--- src/rtl/store_buffer.sv ---
// store_buffer: DEPTH-entry store FIFO in front of a single-ported memory, plus a blocking load FSM.
// Define STORE_FWD_EN to let loads fully covered by buffered stores complete without a memory read.
module store_buffer #(
    parameter int DEPTH = 4
) (
    input  logic        clk,
    input  logic        reset,
    input  logic        MemWriteM,
    input  logic        MemReadM,
    input  logic        ByteM,
    input  logic [31:0] ALUOutM,
    input  logic [31:0] WriteDataM,
    output logic [31:0] ReadDataM,
    output logic        StallM,
    output logic        SbEmpty,
    output logic        mem_req,
    output logic        mem_we,
    output logic [29:0] mem_addr,
    output logic [31:0] mem_wdata,
    output logic [3:0]  mem_be,
    input  logic        mem_ready,
    input  logic [31:0] mem_rdata,
    input  logic        mem_rvalid
);
    localparam int AW = (DEPTH > 1) ? $clog2(DEPTH) : 1;
    localparam int CW = $clog2(DEPTH + 1);

    typedef struct packed {
        logic [29:0] addr;
        logic [31:0] data;
        logic [3:0]  be;
    } sb_entry_t;

    typedef enum logic [1:0] {IDLE, LREQ, LWAIT} state_t;

    sb_entry_t     sb [DEPTH];
    logic [AW-1:0] head, tail;
    logic [CW-1:0] count;
    state_t        state, state_nx;

    logic [29:0] word_addr;
    logic [3:0]  need_be;
    sb_entry_t   st_entry;
    logic        full, any_match, fwd_hit, ld_active, ld_go, drain, push, pop, rd_done;
    logic [31:0] ld_word;
    logic [7:0]  ld_byte;

    assign word_addr = ALUOutM[31:2];
    assign need_be   = ByteM ? (4'b0001 << ALUOutM[1:0]) : 4'b1111;
    assign st_entry  = {word_addr, (ByteM ? {4{WriteDataM[7:0]}} : WriteDataM), need_be};

    always_comb begin
        any_match = 1'b0;
        for (int k = 0; k < DEPTH; k++) begin
            if (CW'(k) < count && sb[head + AW'(k)].addr == word_addr)
                any_match = 1'b1;
        end
    end

`ifdef STORE_FWD_EN
    logic [3:0]  fwd_be;
    logic [31:0] fwd_data;

    // Walk oldest to youngest so younger stores overwrite older bytes.
    always_comb begin
        fwd_be   = '0;
        fwd_data = '0;
        for (int k = 0; k < DEPTH; k++) begin
            if (CW'(k) < count && sb[head + AW'(k)].addr == word_addr) begin
                for (int b = 0; b < 4; b++) begin
                    if (sb[head + AW'(k)].be[b]) begin
                        fwd_be[b]          = 1'b1;
                        fwd_data[8*b +: 8] = sb[head + AW'(k)].data[8*b +: 8];
                    end
                end
            end
        end
    end

    assign fwd_hit = any_match && ((fwd_be & need_be) == need_be);
    assign ld_word = rd_done ? mem_rdata : fwd_data;
`else
    assign fwd_hit = 1'b0;
    assign ld_word = mem_rdata;
`endif

    assign full      = (count == CW'(DEPTH));
    assign ld_active = !reset && state == IDLE && MemReadM;
    assign ld_go     = ld_active && !any_match;
    // Drain yields to a load that can issue or forward now, but keeps running for a load blocked on a match.
    assign drain     = !reset && state == IDLE && count != '0 && !ld_go && !(ld_active && fwd_hit);
    assign push      = !reset && MemWriteM && !full;
    assign pop       = drain && mem_ready;
    assign rd_done   = !reset && state == LWAIT && mem_rvalid;

    assign SbEmpty = reset || count == '0;
    assign StallM  = !reset && ((MemWriteM && full) ||
                                (state == IDLE && MemReadM && !fwd_hit) ||
                                state == LREQ ||
                                (state == LWAIT && !mem_rvalid));

    assign ld_byte   = ld_word[{ALUOutM[1:0], 3'b000} +: 8];
    assign ReadDataM = (rd_done || (ld_active && fwd_hit)) ?
                       (ByteM ? {24'h0, ld_byte} : ld_word) : '0;

    always_comb begin
        mem_req   = 1'b0;
        mem_we    = 1'b0;
        mem_addr  = '0;
        mem_wdata = '0;
        mem_be    = '0;
        if (!reset && state == LREQ) begin
            mem_req  = 1'b1;
            mem_addr = word_addr;
        end else if (drain) begin
            mem_req   = 1'b1;
            mem_we    = 1'b1;
            mem_addr  = sb[head].addr;
            mem_wdata = sb[head].data;
            mem_be    = sb[head].be;
        end
    end

    always_comb begin
        state_nx = state;
        case (state)
            IDLE:    if (ld_go)      state_nx = LREQ;
            LREQ:    if (mem_ready)  state_nx = LWAIT;
            LWAIT:   if (mem_rvalid) state_nx = IDLE;
            default: state_nx = IDLE;
        endcase
    end

    always_ff @(posedge clk) begin
        if (reset) begin
            state <= IDLE;
            head  <= '0;
            tail  <= '0;
            count <= '0;
        end else begin
            state <= state_nx;
            if (push) begin
                sb[tail] <= st_entry;
                tail     <= tail + AW'(1);
            end
            if (pop)
                head <= head + AW'(1);
            case ({push, pop})
                2'b10:   count <= count + CW'(1);
                2'b01:   count <= count - CW'(1);
                default: count <= count;
            endcase
        end
    end
endmodule

--- config.mk ---
export PLATFORM = asap7
export DESIGN_NAME = store_buffer
export DESIGN_NICKNAME = d
export VERILOG_FILES = /design/src/rtl/store_buffer.sv
export SDC_FILE = /design/constraint.sdc
export NUM_CORES = 1
export LEC_CHECK = 0
export BUFFER_PORTS_ARGS = -buffer_cell BUFx3_ASAP7_75t_R
export CAP_MARGIN = 10
export CORE_ASPECT_RATIO = 2
export CORE_MARGIN = 1.2
export CORE_UTILIZATION = 54
export CORNER = TC
export DETAILED_ROUTE_END_ITERATION = 10
export HOLD_SLACK_MARGIN = 3.0
export PLACE_DENSITY = 0.75
export SLEW_MARGIN = 10
export SYNTH_ARGS = -nofsm -noshare
export SYNTH_HDL_FRONTEND = slang
export SYNTH_SLANG_ARGS = --single-unit
export TNS_END_PERCENT = 50
--- constraint.sdc ---
# times in ps, capacitances in fF
create_clock -name clk -period 887 [get_ports clk]
set_clock_uncertainty 20 [all_clocks]
set_input_delay 177.4 -clock clk [delete_from_list [all_inputs] [get_ports clk]]
set_output_delay 177.4 -clock clk [all_outputs]
set_load 0.5 [all_outputs]
==> summary.txt, run 1 <==
Global route
  • M4 GRT Util: 3.40%
  • First-pass GRT wire length: 11300 um
  • Busiest metal layer after global routing: M2
  • GRT M3 Usage: 26.0%
  • GRT overflow: 0
  • Largest net degree at the start of global routing: 123
  • M2 usage: 31.6%
  • Gr usage total: 13.0%
  • Vias in the first global route: 20000

Setup path
  • Arrival time at the worst endpoint: 675 ps
  • Worst Setup Start Kind: flip-flop
  • Worst R2R Path Depth: 13
  • Worst EP required: 690 ps
  • R2r endpoint: head[1]
  • Crit path kind: reg2out
  • R2R setup slack: 274 ps
  • Worst Path Max Fanout: 57
  • Reg-to-reg startpoint: head[0]
  • Critical Path End Type: output pin

Routing
  • WL M3: 3660 um
  • M4 WL: 910 um
  • Detailed Route WL: 7620 um
  • Number of iterations in the first detailed-routing pass: 4
  • Remaining DRCs: 0
  • DR vias: 23500
  • Avg Vias per Cell: 8.22
  • M2 WL: 2900 um
  • Routed wire per std cell: 2.67 um
  • Antenna-violating nets left: 0
  • 1st-iter DRT viols: 697

Floorplan
  • Die W: 19.0 um
  • Initial core utilization: 54.6%
  • # rows: 122
  • Total die area: 674 um^2
  • Placeable Area: 543 um^2
  • IO Count: 205
  • Die height: 35.5 um

Power and ir drop
  • Worst vdd ir: 4.60 mV
  • Tot Pwr: 1.65 mW
  • LEAKAGE: 289 nW
  • Pwr dens: 5240 mW/mm^2

Finish
  • Design area: 316 um^2
  • Leading cell type in the layout, fill and taps excluded: AO21x1
  • Layout net count: 2703
  • ANT cells: 0
  • P&R area growth vs syn: 6.48%
  • Share of layout cells above drive strength 1: 42.8%
  • Most frequent cells in the layout: AO21x1, DFFHQNx1, NAND2x1
  • Fillers: 2996

Yosys
  • Commonest register cell after synthesis: DFFHQNx1
  • Compound-Gate Fraction of Synth Area: 32.3%
  • Synth Register Bits: 275
  • Synth cell types: 41
  • Dominant combinational cell family by area after synthesis: compound AO/OA/AOI/OAI gates
  • Syn_nets: 2658
  • Total number of yosys warnings: 1
  • Post-synthesis sequential area ratio: 27.1%
  • Cell area after synthesis: 296 um^2
  • Synth Instances: 2555
  • Ys async rst share: 0%
  • XOR/XNOR share of the synthesized area: 4.33%
  • Simple logic cell fraction of the synthesized area: 27.8%
  • Adder-Cell Fraction of Synth Area: 0%
  • Avg Inst Size Synth: 0.116 um^2

Outcome
  • Status: finished, final reports clean

Worst hold path
  • Worst Hold End: sb[1][1]
  • HP Class: reg2reg
  • Hold Crit Depth: 1
  • Hold path start: sb[1][1]

Clock network
  • Number of H-tree levels: 1
  • CTS Buf Count: 15
  • CTS tree: built
  • Clk slew on worst S/H paths: 21 ps
  • Worst skew pair latency: 90 ps
  • CTS root buf: BUFx8
  • Clock sink total: 275
  • Maximum buffer depth of the clock tree: 3
  • Hold_buf cts: 0

Placement
  • Setup WS pre-CTS: 80.5 ps
  • Post-DP Area: 309 um^2
  • # port buffers: 204
  • Routability congestion estimate: 0.645
  • DP HPWL: 5370 um

Timing
  • RSZ-0062 raised after global routing: false
  • Max Clock Freq: 1150 MHz
  • Setup slack after layout: 14.5 ps
  • Final hold violation count: 0
  • Setup TNS: 0 ps
  • Final setup fails: 0
  • Period utilization: 98.4%
  • Max-slew violations: 0
  • Worst-Margin Slew: 256 ps
  • Relative slew margins: 20.1%
  • Fin crit period: 872 ps

Job
  • MaxCap Viol Count: 0
worst max path at each step:
stage	cells after the start	start	slack [ps]	endpoint
2_1_floorplan	11	ALUOutM[15]	154	mem_addr[10]
3_3_place_gp	12	ALUOutM[15]	87	mem_wdata[9]
3_5_place_dp	12	ALUOutM[22]	80	mem_wdata[10]
4_1_cts	11	flip-flop	6	mem_wdata[9]
5_1_grt	10	flip-flop	9	mem_addr[10]
6_report	13	head[0]	15	mem_be[3]
metrics by stage:
| stage | utilization [%] | hold WS [ps] | instances |
|---|---|---|---|
| 2_1_floorplan | - | 33.6 | 2555 |
| 3_3_place_gp | 57.0 | 34.9 | 2823 |
| 3_5_place_dp | 57.0 | 35.3 | 2823 |
| 4_1_cts | 58.1 | 35.7 | 2849 |
| 5_1_grt | 58.2 | 36.8 | 2853 |
| 6_report | 58.2 | 36.1 | 2853 |
synth_stat cells, types with 15 or more instances:
library cell,number,area (um^2)
AND2x2,263,23.0
OR4x1,15,1.53
BUFx2,192,14.0
OAI21x1,42,4.90
BUFx3,21,1.84
NOR2x1,84,7.35
AOI21x1,16,1.87
NAND2x1,265,23.2
DFFHQNx1,275,80.2
INVx1,193,8.44
AOI22x1,15,2.19
AO32x1,25,2.92
AO22x1,30,3.94
OR5x1,16,1.87
AND3x1,57,4.99
OA21x2,223,22.8
OA211x2,155,18.1
OR2x2,77,6.74
AOI211x1,17,2.97
AO21x1,309,27.0
XNOR2x2,68,10.9
OR3x1,62,5.42
NOR3x1,30,4.81
logic make-up after synthesis:
kind of cell	count (synthesis)
simple gates	898
xor+xnor	80
compound gates	889
flops	275
buf+inv	413
state kept, by name, summed over array words and instances (netlist names), named ones only:
signal  count
state       2
head        2
count       3
sb        264
tail        2
report_power, final:
group | switching (mW) | total, mW | leakage [nW] | internal, mW
clock | 0.134 | 0.268 | 9.21 | 0.134
combinational | 0.318 | 0.738 | 217 | 0.420
sequential | 0.0920 | 0.648 | 62.8 | 0.556
total | 0.544 | 1.65 | 289 | 1.11
worst max-delay path: stages (launching register included):
cell and delay, ps:
DFFHQNx3 100, INVx3 17, BUFx6f 26, AO21x1 52, AO32x1 37, OR5x1 49, OR5x1 39, OR5x1 50
OAI21x1 22, OA21x2 42, BUFx6f 27, BUFx3 27, OA21x2 25, BUFx3 16
final cells by class:
class / count / area [um^2] / area share [%]
Clock inverter: 7 / 0.612 / 0.194
Inverter: 194 / 8.56 / 2.71
Timing Repair Buffer: 247 / 22.7 / 7.18
Clock buffer: 19 / 5.44 / 1.72
Tap cell: 244 / 7.12 / 2.25
Multi-Input combinational cell: 1867 / 191 / 60.5
Sequential cell: 275 / 80.3 / 25.4
layer usage:
layer / up-vias / part of all wire, %
M1: 8859 / -
M6: 0 / 0
M3: 1621 / 48
M7: - / 0
M5: 0 / 1.9
M2: 12900 / 38
M4: 117 / 12
what timing repair did:
| action | 4_1_cts | 5_1_grt |
|---|---|---|
| setup buffers | 0 | 4 |
| resized for setup | 0 | 1 |
| endpoints found under the setup margin | 0 | 37 |
No activity file was read; power rests on OpenSTA's default activity.
==> inputs of run 2 (changes only) <==
CELL_PAD_IN_SITES_DETAIL_PLACEMENT = 0   (was default)
CELL_PAD_IN_SITES_GLOBAL_PLACEMENT = 1   (was default)
CORE_UTILIZATION = 51   (was 54)
PLACE_DENSITY = default   (was 0.75)
PLACE_DENSITY_LB_ADDON = 0.1   (was default)
==> run 2 against run 1 <==
Compared with the run above:
- largest power group unchanged
- final cell count rose by 0.81%
- register-to-register slack improved by 3 ps
- the run now ends with setup timing unresolved
- maximum frequency fell by 2.5%
- die area rose by 5.3%
==> summary.txt, run 2 (same netlist as run 1, synthesis figures left out) <==
Routing
  • Avg Vias per Cell: 8.28 (was 8.22)
  • Antenna-violating nets left: 0 (unchanged)
  • Number of iterations in the first detailed-routing pass: 6 (was 4)
  • DR vias: 23800 (was 23500)
  • Detailed Route WL: 8820 um (was 7620 um)
  • Remaining DRCs: 0 (unchanged)
  • Routed wire per std cell: 3.07 um (was 2.67 um)
  • 1st-iter DRT viols: 483 (was 697)

Worst hold path
  • Hold path start: sb[1][1] (unchanged)
  • HP Class: reg2reg (unchanged)

Timing
  • Relative slew margins: 21.1% (was 20.1%)
  • Max Clock Freq: 1120 MHz (was 1150 MHz)
  • Worst-Margin Slew: 253 ps (was 256 ps)
  • Max-slew violations: 0 (unchanged)
  • Period utilization: 101% (was 98.4%)
  • Fin crit period: 895 ps (was 872 ps)
  • RSZ-0062 raised after global routing: false (unchanged)
  • Final setup fails: 21 (was 0)
  • Setup slack after layout: -8.20 ps (was 14.5 ps)
  • Final hold violation count: 0 (unchanged)

Floorplan
  • Placeable Area: 572 um^2 (was 543 um^2)
  • Total die area: 710 um^2 (was 674 um^2)
  • IO Count: 205 (unchanged)
  • Die W: 19.4 um (was 19.0 um)
  • # rows: 125 (was 122)
  • Die height: 36.5 um (was 35.5 um)
  • Initial core utilization: 51.8% (was 54.6%)

Placement
  • DP HPWL: 6260 um (was 5370 um)
  • Setup WS pre-CTS: 74.9 ps (was 80.5 ps)
  • # port buffers: 204 (unchanged)
  • Post-DP Area: 310 um^2 (was 309 um^2)
  • Routability congestion estimate: 0.621 (was 0.645)
  • Placed insts: 2834 (was 2823)

Setup path
  • Crit-path leading delay family: compound AO/OA/AOI/OAI gates (unchanged)
  • Worst-path cell chain: BUFx16f > OA211x2 > BUFx3 > OR3x1 > AND4x1 > AND4x1 > AND5x1 > AO222x2 > OA21x2 > BUFx10 > OA21x2 > BUFx3 (was INVx3 > BUFx6f > AO21x1 > AO32x1 > OR5x1 > OR5x1 > OR5x1 > OAI21x1 > OA21x2 > BUFx6f > BUFx3 > OA21x2 > BUFx3)
  • Arrival time at the worst endpoint: 698 ps (was 675 ps)
  • Critical path's slowest cell: OA211x2 (was DFFHQNx3)
  • Worst EP required: 690 ps (about the same)
  • Worst Setup Start Kind: flip-flop (unchanged)
  • Crit path kind: reg2out (unchanged)
  • Bufs and invs on worst path: 4 (was 5)
  • Critical Path End Type: output pin (unchanged)
  • Largest stage delay on the critical path: 99 ps (was 100 ps)
  • Worst Path Max Fanout: 96 (was 57)

Clock network
  • Maximum buffer depth of the clock tree: 3 (unchanged)
  • Clk slew on worst S/H paths: 18 ps (was 21 ps)
  • CTS root buf: BUFx8 (unchanged)
  • Worst skew pair latency: 89 ps (was 90 ps)
  • CTS Buf Count: 16 (was 15)
  • CTS tree: built (unchanged)
  • Number of H-tree levels: 1 (unchanged)
  • Hold_buf cts: 0 (unchanged)
  • Clock sink total: 275 (unchanged)

Power and ir drop
  • LEAKAGE: 296 nW (was 289 nW)
  • Pwr dens: 5280 mW/mm^2 (was 5240 mW/mm^2)
  • Tot Pwr: 1.68 mW (was 1.65 mW)
  • Worst vdd ir: 2.10 mV (was 4.60 mV)

Global route
  • First-pass GRT wire length: 12700 um (was 11300 um)
  • Vias in the first global route: 21300 (was 20000)
  • GRT overflow: 0 (unchanged)
  • Largest net degree at the start of global routing: 97 (was 123)
  • Gr usage total: 14.4% (was 13.0%)

Finish
  • P&R area growth vs syn: 7.59% (was 6.48%)
  • Fillers: 3191 (was 2996)
  • Share of layout cells above drive strength 1: 43.2% (was 42.8%)
  • Post-Layout Cell Count: 2876 (was 2853)
  • Design area: 319 um^2 (was 316 um^2)
  • Max FFs per register: 264 (unchanged)
  • Leading cell type in the layout, fill and taps excluded: AO21x1 (unchanged)
  • Largest regs: sb (264), count (3) (unchanged)
  • Most frequent cells in the layout: AO21x1, DFFHQNx1, NAND2x1 (unchanged)
  • Layout net count: 2719 (was 2703)
  • Reg with most FFs: sb (unchanged)
  • ANT cells: 0 (unchanged)

Outcome
  • Status: finished with violations (was finished, final reports clean)
  • Failing checks: setup timing

Job
  • MaxCap Viol Count: 0 (unchanged)
[run 2: cell types whose count changed in the layout (fill, tap and decap cells not counted), sizes merged]
cell | previous run | this run
CKINVDC | 0 | 1
INV | 201 | 200
OA21 | 223 | 224
BUF | 266 | 282
[run 2: layout make-up]
type | count | area (um^2) | area share, %
Inverter | 194 | 8.57 | 2.69
Sequential cell | 275 | 80.3 | 25.2
Clock buffer | 21 | 5.80 | 1.82
Timing Repair Buffer | 261 | 24.9 | 7.82
Clock inverter | 7 | 0.919 | 0.288
Tap cell | 250 | 7.29 | 2.29
Multi-Input combinational cell | 1868 | 191 | 59.9
[run 2: power breakdown]
| part | internal, mW | total, mW | switching [mW] | leakage (nW) |
|---|---|---|---|---|
| Sequential | 0.556 | 0.648 | 0.0915 | 62.8 |
| Clock | 0.143 | 0.285 | 0.141 | 9.99 |
| Combinational | 0.423 | 0.752 | 0.329 | 223 |
| Total | 1.12 | 1.68 | 0.562 | 296 |
[run 2: timing repair]
item	CTS	global route
resized for setup	0	5
setup buffers	0	10
setup endpoints to repair	0	67
[run 2: final timing paths]
kind	end	slack (ps)	cells after the start
hold / removal	sb[1][1]	35	1
hold reg to reg	sb[1][1]	35	1
setup reg to reg	head[0]	276	12
setup / recovery	mem_wdata[5]	-8	12
[run 2: layer usage]
metal  vias up  GRT usage, %  wire, um
M3        1370          33.6      4820
M1        8894             -         -
M7           -             0         0
M2       13300          27.8      2840
M5           0          5.08       468
M6           0             0         0
M4         207          2.31       694
[run 2: through the flow]
| stage | util, % | setup TNS (ps) | hold slack (ps) |
|---|---|---|---|
| final | 55.7 | -97.6 | 35.5 |
| after global routing | 55.7 | 0 | 36.6 |
| after CTS | 55.3 | 0 | 36.1 |
| after detailed placement | 54.2 | 0 | 36.1 |
| after global placement | 54.2 | 0 | 35.5 |
| after floorplan | - | 0 | 33.6 |
